## src/rtl/bin2bcd_secuencial_pkg.sv

```systemverilog
// Shared constants for the multiplier/BCD display path: default widths and
// the converter state encodings.
package bin2bcd_secuencial_pkg;

    localparam int DEF_WIDTH  = 16;
    localparam int DEF_DIGITS = 5;
    localparam int DEF_CNT_W  = 4;

    localparam logic [0:0] ST_IDLE = 1'b0;
    localparam logic [0:0] ST_CONV = 1'b1;

endpackage

```

## src/rtl/bin2bcd_secuencial_if.sv

```systemverilog
// Handshake and data bus between the multiplier glue logic and the converter.
interface bin2bcd_secuencial_if #(
    parameter int WIDTH  = 16,
    parameter int DIGITS = 5
);

    logic                  start;
    logic [WIDTH-1:0]      bin;
    logic                  busy;
    logic                  done;
    logic [4*DIGITS-1:0]   bcd;

    modport master (
        output start,
        output bin,
        input  busy,
        input  done,
        input  bcd
    );

    modport slave (
        input  start,
        input  bin,
        output busy,
        output done,
        output bcd
    );

endinterface

```

## src/rtl/bin2bcd_secuencial_bcd_ajuste_digito.sv

```systemverilog
// One double-dabble digit correction: add 3 to a BCD nibble that is 5 or more
// so the following left shift carries correctly into the next decimal digit.
module bcd_ajuste_digito (
    input  logic [3:0] i_digit,
    output logic [3:0] o_digit
);

    assign o_digit = (i_digit >= 4'd5) ? (i_digit + 4'd3) : i_digit;

endmodule

```

## src/rtl/bin2bcd_secuencial.sv

```systemverilog
// Sequential shift-and-add-3 binary-to-BCD converter, one input bit per clock,
// with a start/busy/done handshake towards the 7-segment display path.
module bin2bcd_secuencial
    import bin2bcd_secuencial_pkg::*;
#(
    parameter int WIDTH  = DEF_WIDTH,
    parameter int DIGITS = DEF_DIGITS,
    parameter int CNT_W  = DEF_CNT_W
) (
    input  logic                 clk,
    input  logic                 rst_n,
    bin2bcd_secuencial_if.slave  bus
);

    localparam int BCD_W = 4 * DIGITS;
    localparam int SR_W  = BCD_W + WIDTH;
    localparam logic [CNT_W-1:0] LAST_CNT = CNT_W'(WIDTH - 1);

    logic [0:0]       r_state;
    logic [CNT_W-1:0] r_cnt;
    logic [SR_W-1:0]  r_shift;
    logic             r_busy;
    logic             r_done;
    logic [BCD_W-1:0] r_bcd;

    logic [SR_W-1:0]  w_adj;
    logic [SR_W-1:0]  w_next;

    // Binary part passes through untouched; only the BCD nibbles are corrected.
    assign w_adj[WIDTH-1:0] = r_shift[WIDTH-1:0];

    for (genvar g = 0; g < DIGITS; g++) begin : g_adj
        bcd_ajuste_digito u_adj (
            .i_digit (r_shift[WIDTH + 4*g +: 4]),
            .o_digit (w_adj[WIDTH + 4*g +: 4])
        );
    end

    assign w_next = {w_adj[SR_W-2:0], 1'b0};

    always_ff @(posedge clk or negedge rst_n) begin
        if (!rst_n) begin
            r_state <= ST_IDLE;
            r_cnt   <= '0;
            r_shift <= '0;
            r_busy  <= 1'b0;
            r_done  <= 1'b0;
            r_bcd   <= '0;
        end else begin
            r_done <= 1'b0;
            case (r_state)
                ST_IDLE: begin
                    if (bus.start) begin
                        r_shift <= {{BCD_W{1'b0}}, bus.bin};
                        r_cnt   <= '0;
                        r_state <= ST_CONV;
                        r_busy  <= 1'b1;
                    end
                end
                ST_CONV: begin
                    r_shift <= w_next;
                    r_cnt   <= r_cnt + 1'b1;
                    // Last bit: publish the result from the final adjust+shift.
                    if (r_cnt == LAST_CNT) begin
                        r_bcd   <= w_next[SR_W-1 -: BCD_W];
                        r_done  <= 1'b1;
                        r_busy  <= 1'b0;
                        r_state <= ST_IDLE;
                    end
                end
                default: begin
                    r_state <= ST_IDLE;
                    r_busy  <= 1'b0;
                end
            endcase
        end
    end

    assign bus.busy = r_busy;
    assign bus.done = r_done;
    assign bus.bcd  = r_bcd;

endmodule
```

## src/flat_wrapper.sv

```systemverilog
// flat-port wrapper written by rule: the top's interface ports become plain ports
module bin2bcd_secuencial_flat import bin2bcd_secuencial_pkg::*;
#(
    parameter int WIDTH  = DEF_WIDTH,
    parameter int DIGITS = DEF_DIGITS,
    parameter int CNT_W  = DEF_CNT_W
)
  (clk, rst_n, bus_start, bus_bin, bus_busy, bus_done, bus_bcd);
  bin2bcd_secuencial_if #(.WIDTH(WIDTH), .DIGITS(DIGITS)) bus_i ();
  input  logic clk;
  input  logic rst_n;
  input wire logic [$bits(bus_i.start)-1:0] bus_start;
  input wire logic [$bits(bus_i.bin)-1:0] bus_bin;
  output wire logic [$bits(bus_i.busy)-1:0] bus_busy;
  output wire logic [$bits(bus_i.done)-1:0] bus_done;
  output wire logic [$bits(bus_i.bcd)-1:0] bus_bcd;
  assign bus_i.start = bus_start;
  assign bus_i.bin = bus_bin;
  assign bus_busy = bus_i.busy;
  assign bus_done = bus_i.done;
  assign bus_bcd = bus_i.bcd;
  bin2bcd_secuencial #(.WIDTH(WIDTH), .DIGITS(DIGITS), .CNT_W(CNT_W)) u_core (.clk(clk), .rst_n(rst_n), .bus(bus_i));
endmodule
```

## config.mk

```make
export PLATFORM = asap7
export DESIGN_NAME = bin2bcd_secuencial_flat
export DESIGN_NICKNAME = d
export VERILOG_FILES = /design/src/rtl/bin2bcd_secuencial_pkg.sv /design/src/rtl/bin2bcd_secuencial_if.sv /design/src/rtl/bin2bcd_secuencial_bcd_ajuste_digito.sv /design/src/rtl/bin2bcd_secuencial.sv /design/src/flat_wrapper.sv
export SDC_FILE = /design/constraint.sdc
export NUM_CORES = 1
export LEC_CHECK = 0
export BUFFER_PORTS_ARGS = -buffer_cell BUFx2_ASAP7_75t_R
export CORE_MARGIN = 1
export CORE_UTILIZATION = 40
export CORNER = TC
export DETAILED_ROUTE_END_ITERATION = 7
export SYNTH_ARGS = -nofsm -noshare
export SYNTH_HDL_FRONTEND = slang
export SYNTH_SLANG_ARGS = --single-unit
export TNS_END_PERCENT = 10
```

## constraint.sdc

```tcl
# times in ps, capacitances in fF
create_clock -name clk -period 285 [get_ports clk]
set_input_delay 14.25 -clock clk [delete_from_list [all_inputs] [get_ports clk]]
set_output_delay 14.25 -clock clk [all_outputs]
set_load 10 [all_outputs]
```

==> metrics.txt, run 1 <==
status finished clean; share of async-settable or async-resettable flops after synthesis 1.00; weighted congestion reported at the end of routability-driven placement 0.505; PostCTS Resize Cnt 0; proportion of netlist area held by the largest area contributor 0.469; worst-case vdd ir drop 0.0116 V; type of the tightest min-delay check input port to asynchronous set/reset pin; number of remaining DRC errors 0; std cell rows 41; number of instances in the synthesized netlist between 300 and 400; post-CTS repair timing setup buffer count 0; remaining max-slew budget at the tightest pin 0.612; overall overflow remaining after global route 0; max frequency 4140 MHz; clock transition at the registers of the reported paths 22 ps; global-route wire length before repair 1490 um; pre-CTS setup slack 45.3 ps; Slew @ Worst Pin 124 ps; top-count cell post-synth DFFASRHQNx1; number of vias per cell 6.30; area of all placed cells without fillers 61.1 um^2; count of different cell masters after synthesis 27; TritonCTS Sinks 63; Die Span Y 13.3 um; effective utilization at floorplan 0.410; Mean Syn Cell Area 0.160 um^2; Core Footprint 124 um^2; Power Total 1.66 mW; hold violation total from the final report 0; post-route fraction of the period consumed by the critical path 0.848; power per cell area 27100 nW/um^2; Worst Path Buf+Inv 1; Final setup violation count 0; number of detailed-routing iterations run before antenna repair 2; fill cell instance count of the final layout between 600 and 700; # Max-Cap Violations 0; cell with the biggest individual delay on the critical path DFFASRHQNx1; Final Skew between 3 and 4 ps; total routing resource utilization after global routing 0.0646; CP Cell Sequence OR5x1, BUFx6f, NAND2x1, OA31x2; Synth warnings 1; total length of routed wires 891 um; type of the setup path with the least slack register to register; family with the most delay on the worst path simple AND/OR/NAND/NOR gates; shortest clock period the worst path allows after layout ~240 ps; Arr. time, crit path 285 ps; Die Area 176 um^2; FF+latch count, synth 63; required time worst endpoint 329 ps; IO Count 41; clock buffer depth 2; register area share after synthesis 0.469; Main synth FF type DFFASRHQNx1; Leak Pwr between 30 and 40 nW; clock network latency to the later pin of the worst-skew pair 62 ps; total placed instance area 57.9 um^2; count of antenna diodes in the layout 0; fraction of final layout cells sized beyond drive strength 1 0.337; largest area contributor in the netlist DFFASRHQNx1; fin worst setup slack 43.3 ps; type of element capturing the critical path register; final number of max-transition violations 0; critical path fanouts, max 21; Mapped Area just over 50 um^2; Clock Tree Root BUFx4; Fin Setup TNS 0 ps; First DRT Iteration DRCs 83; number of global-route vias before repair about 3200; count of nets after finishing ~460; IO Port Bufs 40; overall via count from detail_route between 3000 and 4000; CTS Buf Count 9; crit path launch type register; CTS tree built; post-detailed-route wirelength per cell approximately 1.7 um; setup repair after global routing missed its margin false; pin count of the biggest net entering global routing 40; Hold Buf Count CTS 21; Post-DP HPWL 591 um; synth cell count leaders 63 x DFFASRHQNx1, 40 x NAND2x1, 35 x INVx1; final antenna-violating net count 0; Die X 13.3 um; Layout area overhead 20.0%; cell types with the largest area share after synthesis DFFASRHQNx1 47%, OA31x2 11%, NAND2x1 6.9%; CTS H-Tree Depth 3; slowest stage delay, CP 74 ps
[per-stage QoR]
step | utilization | instances | hold WS, ps
after floorplan | - | 381 | -6.91
after global placement | 0.465 | 490 | 38.3
after detailed placement | 0.465 | 490 | 38.7
after CTS | 0.491 | 527 | 3.33
after global routing | 0.491 | 527 | 3.84
final | 0.491 | 527 | 1.34
[cells by family after synthesis]
| family | synth area share |
|---|---|
| AO/OA/AOI/OAI | 0.294 |
| XOR/XNOR | 0.0189 |
| buffers and inverters | 0.0756 |
| flip-flops | 0.469 |
| other | 0.000859 |
| AND/OR/NAND/NOR | 0.141 |
[cell usage in the layout, fill, tap and decap left out, types with 3 or more instances in the layout]
master	netlist	final
OA211x2	17	17
BUFx4	0	9
AND3x1	7	7
OR3x1	11	11
BUFx2	17	62
DFFASRHQNx1	63	63
AO21x1	12	12
NAND2x1	40	40
AND2x4	3	3
INVx1	35	35
TIEHIx1	1	63
XNOR2x2	6	6
NOR2x1	15	15
OA21x2	5	5
OAI21x1	19	19
BUFx6f	1	4
OA31x2	25	25
BUFx3	2	6
AOI21x1	28	28
[worst register-to-register path: stages, from the launching register on]
cell and delay (ps):
DFFASRHQNx1 74, OR5x1 63, BUFx6f 38, NAND2x1 20, OA31x2 29
[worst paths after layout]
| kind | cells past startpoint | slack (ps) | from | to |
|---|---|---|---|---|
| setup reg to reg | 4 | 43 | u_core.r_state | u_core.bus.bcd[9] |
| hold / removal | 4 | 1 | rst_n | u_core.bus.bcd[19] |
| setup / recovery | 4 | 43 | u_core.r_state | u_core.bus.bcd[9] |
| hold reg to reg | 1 | 52 | u_core.r_shift[6] | u_core.r_shift[7] |
| max in group asynchronous | 4 | 236 | rst_n | u_core.r_shift[2] |
| min in group clk | 5 | 8 | bus_bin[8] | u_core.r_shift[8] |
[power by group]
group	switching [mW]	internal, mW	leakage [nW]	total (mW)
Clock	0.0986	0.0953	2.11	0.194
Sequential	0.140	0.450	11.0	0.590
Combinational	0.496	0.375	24.5	0.872
[flip-flops by register name, summed over array words and instances, names as in the netlist]
name / cells
u_core.bus.bcd: 20
u_core.bus.busy: 1
u_core.bus.done: 1
u_core.r_state: 1
u_core.r_shift: 36
u_core.r_cnt: 4
[layer usage]
metal	vias up	part of all wire	GRT usage	wire length [um]
M3	147	0.49	0.126	438
M5	0	0.028	0.0241	25
M2	1888	0.41	0.150	367
M7	-	0	0	0
M1	1254	-	-	-
M6	0	0	0	0
M4	29	0.066	0.0186	59
[final cells by class]
type / count / area, um^2 / area share
Sequential cell: 63 / 23.9 / 0.391
Inverter: 37 / 1.65 / 0.0270
Multi-Input combinational cell: 195 / 23.2 / 0.379
Clock buffer: 12 / 1.40 / 0.0229
Tap cell: 82 / 2.39 / 0.0391
Tie cell: 63 / 2.76 / 0.0451
Clock inverter: 4 / 0.321 / 0.00525
Timing Repair Buffer: 71 / 5.55 / 0.0909
(Power assumes the default switching activity.)
==> run 2, diff against run 1 <==
Settings changed: ABC_AREA from default to 1.
Clock period 285 ps to 245 ps, I/O delays scaled along.
==> metrics.txt, run 2 <==
Layout area overhead 23.9%; CTS tree built; max frequency 4230 MHz (+2.3%); overall via count from detail_route 3260 (-1.7%); global-route wire length before repair 1410 um (-5.6%); hold violation total from the final report 0 (unchanged); clock transition at the registers of the reported paths 22 ps (about the same); total length of routed wires 855 um (-4.0%); First DRT Iteration DRCs 87 (+4.8%); type of the setup path with the least slack register to register; Mapped Area 48.5 um^2 (-4.8%); status finished clean; Final setup violation count 0 (unchanged); TritonCTS Sinks 63 (unchanged); final number of max-transition violations 0 (unchanged); largest area contributor in the netlist DFFASRHQNx1; Core Footprint 118 um^2 (-4.8%); count of different cell masters after synthesis 27 (unchanged); PostCTS Resize Cnt 0 (unchanged); number of instances in the synthesized netlist 324 (+1.6%); R2R cell count 5 (+1); R2R Path Start u_core.r_state; worst-case vdd ir drop 0.00991 V (-14%); post-route fraction of the period consumed by the critical path 0.964 (+0.116); std cell rows 40 (-2.4%); pre-CTS setup slack 11.1 ps (-34.1 ps); CTS H-Tree Depth 3 (unchanged); global routing's busiest layer M2; Slew @ Worst Pin 114 ps (-10.3 ps); FF+latch count, synth 63 (unchanged); Final Util 0.508 (+0.0161); Fin Setup TNS 0 ps (unchanged); crit path launch type register; number of detailed-routing iterations run before antenna repair 3 (+1); Clock Tree Root BUFx4; pin count of the biggest net entering global routing 64 (+60%); fraction of M4 tracks used by global routing 0.0239 (+0.00536); Synth warnings 1 (unchanged); Arr. time, crit path 278 ps (-8 ps); post-detailed-route wirelength per cell 1.57 um (-7.2%); type of element capturing the critical path register; fraction of final layout cells sized beyond drive strength 1 0.267 (-0.0704); overall overflow remaining after global route 0 (unchanged); Die X 13.0 um (-2.1%); Leak Pwr 37.0 nW (-1.4%); register containing the most flip-flops in the final layout u_core.r_shift; setup repair after global routing missed its margin false; number of remaining DRC errors 0 (unchanged); weighted congestion reported at the end of routability-driven placement 0.493 (-2.4%); cell types with the largest area share after synthesis DFFASRHQNx1 49%, OAI21x1 15%, INVx1 5.3%; remaining max-slew budget at the tightest pin 0.644 (+0.0321); critical path launch point u_core.r_state; area of all placed cells without fillers 60.1 um^2 (-1.7%); # Max-Cap Violations 0 (unchanged); synth cell count leaders 63 x DFFASRHQNx1, 61 x OAI21x1, 59 x INVx1; number of vias per cell 5.98 (-5.0%); proportion of netlist area held by the largest area contributor 0.492 (+0.0235); IO Count 41 (unchanged); clock buffer depth 2 (unchanged); power per cell area 32100 nW/um^2 (+19%); Post-DP HPWL 566 um (-4.2%); Main synth FF type DFFASRHQNx1; Die Span Y 13.0 um (-2.1%); IO Port Bufs 40 (unchanged); count of nets after finishing 479 (+4.4%); number of global-route vias before repair 3078 (-3.2%); commonest cells after routing, fill and taps aside 79 x BUFx2, 63 x DFFASRHQNx1, 63 x TIEHIx1; final antenna-violating net count 0 (unchanged); required time worst endpoint 286 ps (-42 ps); Mean Syn Cell Area 0.150 um^2 (-6.3%); effective utilization at floorplan 0.410 (about the same); type of the tightest min-delay check input port to asynchronous set/reset pin; fin worst setup slack 8.75 ps (-34.5 ps); clock network latency to the later pin of the worst-skew pair 62 ps (about the same); M2 track demand over resource in global routing 0.148 (-0.00280); critical path fanouts, max 20 (-4.8%); number of flip-flops in the largest register 36 (unchanged); most common cell after layout, fill and taps aside BUFx2; Final Skew 3.86 ps (-0.0354 ps); share of async-settable or async-resettable flops after synthesis 1.00 (unchanged); register area share after synthesis 0.492 (+0.0235); total placed instance area 55.3 um^2 (-4.4%); Die Area 169 um^2 (-4.1%); shortest clock period the worst path allows after layout 236 ps (-5.47 ps); total routing resource utilization after global routing 0.0662 (+0.00165); top-count cell post-synth DFFASRHQNx1; Worst Hold Margin 0.773 ps (-0.563 ps); CTS Buf Count 9 (unchanged); count of antenna diodes in the layout 0 (unchanged); M3 Use GR 0.129 (+0.00334); R2R Setup Slk 9 ps (-35 ps)
run 2: final cells by class:
type	instances	area (um^2)
fillers	646	58.3
flip-flops and latches	63	23.9
multi-input cells	175	19.7
repair buffers	87	6.65
inverters	61	2.77
tie cells	63	2.76
well taps	80	2.33
clock buffers	15	1.92
clock inverters	1	0.0729
run 2: stage by stage:
step                total power, mW  instances
finish                         1.93        545
global placement               1.67        491
detailed placement             1.68        491
CTS                            1.94        543
global route                   2.01        545
floorplan                      1.57        386
run 2: critical path, cell delays in order, from the launching register on:
cell and delay (ps):
DFFASRHQNx1 84, INVx6 23, NAND3x2 17, NOR2x2 22
INVx3 38, OAI21x1 23
run 2: logic make-up (layout without fill, tap and decap cells):
kind of cell	Yosys count	after routing	share of synthesized area
xor gates and xnor gates	9	9	0.0298
DFF	63	63	0.492
other	1	63	0.000902
AOI/OAI and AO/OA	106	106	0.263
buffers and inverters	85	164	0.100
and+or+nand+nor	60	60	0.114
run 2: what timing repair did:
| action | in CTS | in global routing |
|---|---|---|
| hold buffers | 36 | 2 |
| endpoints found under the hold margin | 84 | 4 |
| setup buffers | 0 | 0 |
run 2: worst paths after layout:
kind,endpoint
worst max-delay path,u_core.bus.bcd[5]
worst min-delay path,u_core.bus.bcd[10]
worst max register to register,u_core.bus.bcd[5]
worst min register to register,u_core.bus.bcd[0]
max in group asynchronous,u_core.r_shift[18]
min in group clk,u_core.r_shift[1]
run 2: layer usage:
| metal | wire, um | share of wire |
|---|---|---|
| M5 | 30 | 0.035 |
| M3 | 423 | 0.49 |
| M2 | 344 | 0.40 |
| M6 | 0 | 0 |
| M4 | 56 | 0.065 |
| M7 | 0 | 0 |
run 2: where the power goes:
| group | switching, mW | internal, mW |
|---|---|---|
| Sequential | 0.131 | 0.491 |
| Combinational | 0.675 | 0.378 |
| Clock | 0.109 | 0.146 |
| Total | 0.915 | 1.01 |
==> run 3, diff against run 2 <==
Clock period 245 ps to 190 ps, I/O delays scaled along.
==> metrics.txt, run 3 (synthesis results as in run 2) <==
number of global-route vias before repair 3201 (+4.0%); status finished with violations; TritonCTS Sinks 63 (unchanged); Core Footprint 118 um^2 (unchanged); Final Util 0.531 (+0.0239); number of flip-flops in the largest register 36 (unchanged); Post-DP HPWL 592 um (+4.6%); Most common cell on crit path INVx6; Clock Tree Root BUFx4; shortest clock period the worst path allows after layout 203 ps (-33.5 ps); # Max-Cap Violations 0 (unchanged); effective utilization at floorplan 0.410 (unchanged); remaining max-slew budget at the tightest pin 0.719 (+0.0755); CTS H-Tree Depth 3 (unchanged); Power Total 2.61 mW (+35%); type of the setup path with the least slack register to register; count of antenna diodes in the layout 0 (unchanged); commonest cells after routing, fill and taps aside 63 x DFFASRHQNx1, 63 x TIEHIx1, 61 x OAI21x1; First DRT Iteration DRCs 107 (+23%); family with the most delay on the worst path flip-flops; Slew @ Worst Pin 89.8 ps (-24.2 ps); Die X 13.0 um (unchanged); cell with the biggest individual delay on the critical path DFFASRHQNx1; Worst Hold Margin 3.34 ps (+2.57 ps); max frequency 4930 MHz (+17%); fill cell instance count of the final layout 658 (+1.9%); final number of max-transition violations 0 (unchanged); pre-CTS setup slack -21.5 ps (-32.6 ps); fin worst setup slack -12.8 ps (-21.5 ps); IO Port Bufs 40 (unchanged); type of the tightest min-delay check input port to register; Die Area 169 um^2 (unchanged); Layout area overhead 29.7%; global-route wire length before repair 1470 um (+4.3%); post-route fraction of the period consumed by the critical path 1.07 (+0.103); violations in the final reports negative setup slack; setup repair after global routing missed its margin true; std cell rows 40 (unchanged); Die Span Y 13.0 um (unchanged); number of detailed-routing iterations run before antenna repair 4 (+1); clock transition at the registers of the reported paths 20 ps (-2 ps); worst-case vdd ir drop 0.0141 V (+42%); Worst Path Buf+Inv 3 (+1); Final Skew 3.69 ps (-0.171 ps); pin count of the biggest net entering global routing 59 (-7.8%); number of vias per cell 5.87 (-1.9%); slowest stage delay, CP 63 ps (-21 ps); Arr. time, crit path 244 ps (-33 ps); post-detailed-route wirelength per cell 1.52 um (-2.8%); register containing the most flip-flops in the final layout u_core.r_shift; clock network latency to the later pin of the worst-skew pair 61 ps (about the same); overall via count from detail_route 3345 (+2.6%); hold violation total from the final report 0 (unchanged); total routing resource utilization after global routing 0.0682 (+0.00199); count of nets after finishing 505 (+5.4%); CP Cell Sequence BUFx3, INVx6, NAND3x2, NOR2x2, INVx6, OAI21x1; weighted congestion reported at the end of routability-driven placement 0.515 (+4.4%); overall overflow remaining after global route 0 (unchanged); crit path launch type register; total length of routed wires 869 um (+1.6%); IO Count 41 (unchanged); final antenna-violating net count 0 (unchanged); CTS Buf Count 9 (unchanged); required time worst endpoint 231 ps (-55 ps); power per cell area 41500 nW/um^2 (+29%); Leak Pwr 41.8 nW (+13%); number of remaining DRC errors 0 (unchanged); Final setup violation count 50 (+50); type of element capturing the critical path register; clock buffer depth 2 (unchanged); critical path fanouts, max 20 (unchanged); CTS tree built; fraction of final layout cells sized beyond drive strength 1 0.304 (+0.0374)
[run 3: changes by cell type in the layout (fill, tap and decap cells not counted), sizes merged]
| cell | before | now |
|---|---|---|
| BUF | 102 | 128 |
| INV | 62 | 61 |
[run 3: worst reg2reg max path, stage delays in order, from the launching register on]
cell	delay, ps
DFFASRHQNx1	63
BUFx3	28
INVx6	10
NAND3x2	13
NOR2x2	20
INVx6	24
OAI21x1	25
[run 3: final timing paths]
check,to,start,slack [ps],cells past startpoint
min in group asynchronous,u_core.r_shift[25],rst_n,13,5
hold / removal,u_core.r_shift[33],bus_start,3,4
setup reg to reg,u_core.bus.bcd[14],u_core.r_state,-13,6
setup / recovery,u_core.bus.bcd[14],u_core.r_state,-13,6
hold reg to reg,u_core.bus.bcd[0],u_core.r_shift[15],55,1
max in group asynchronous,u_core.bus.bcd[12],rst_n,123,6
[run 3: final cells by class]
class                      instances  area, um^2  area share
multi-input combinational        175        19.7       0.313
clock buffer                      15        1.66      0.0264
timing repair buffer             113        9.77       0.155
tie                               63        2.76      0.0438
tap                               80        2.33      0.0371
inverter                          61        2.81      0.0447
sequential                        63        23.9       0.380
[run 3: what timing repair did]
action                                  4_1_cts  5_1_grt
endpoints found under the setup margin       58       81
pin swaps                                     5        3
hold buffers                                 37        0
endpoints found under the hold margin        84        0
resized for setup                            10       23
setup buffers                                 1        0
gates cloned                                  1        0
[run 3: power breakdown]
group	leakage (nW)	total (mW)	internal [mW]	switching, mW
combinational	29.3	1.56	0.624	0.938
sequential	10.5	0.769	0.633	0.136
clock	2.00	0.282	0.153	0.129
[run 3: routing by layer]
layer,track usage,vias up,routed length [um]
M7,0,-,0
M6,0,0,0
M5,0.0277,0,29
M4,0.0203,37,66
M3,0.132,138,430
M2,0.156,1871,343
M1,-,1299,-
[run 3: metrics by stage]
| step | TNS, ps | area (um^2) | cells |
|---|---|---|---|
| 2_1_floorplan | -830 | 51.2 | 386 |
| 3_3_place_gp | -539 | 57.8 | 516 |
| 3_5_place_dp | -641 | 57.8 | 516 |
| 4_1_cts | -226 | 62.5 | 570 |
| 5_1_grt | -666 | 62.9 | 570 |
| 6_report | -278 | 62.9 | 570 |
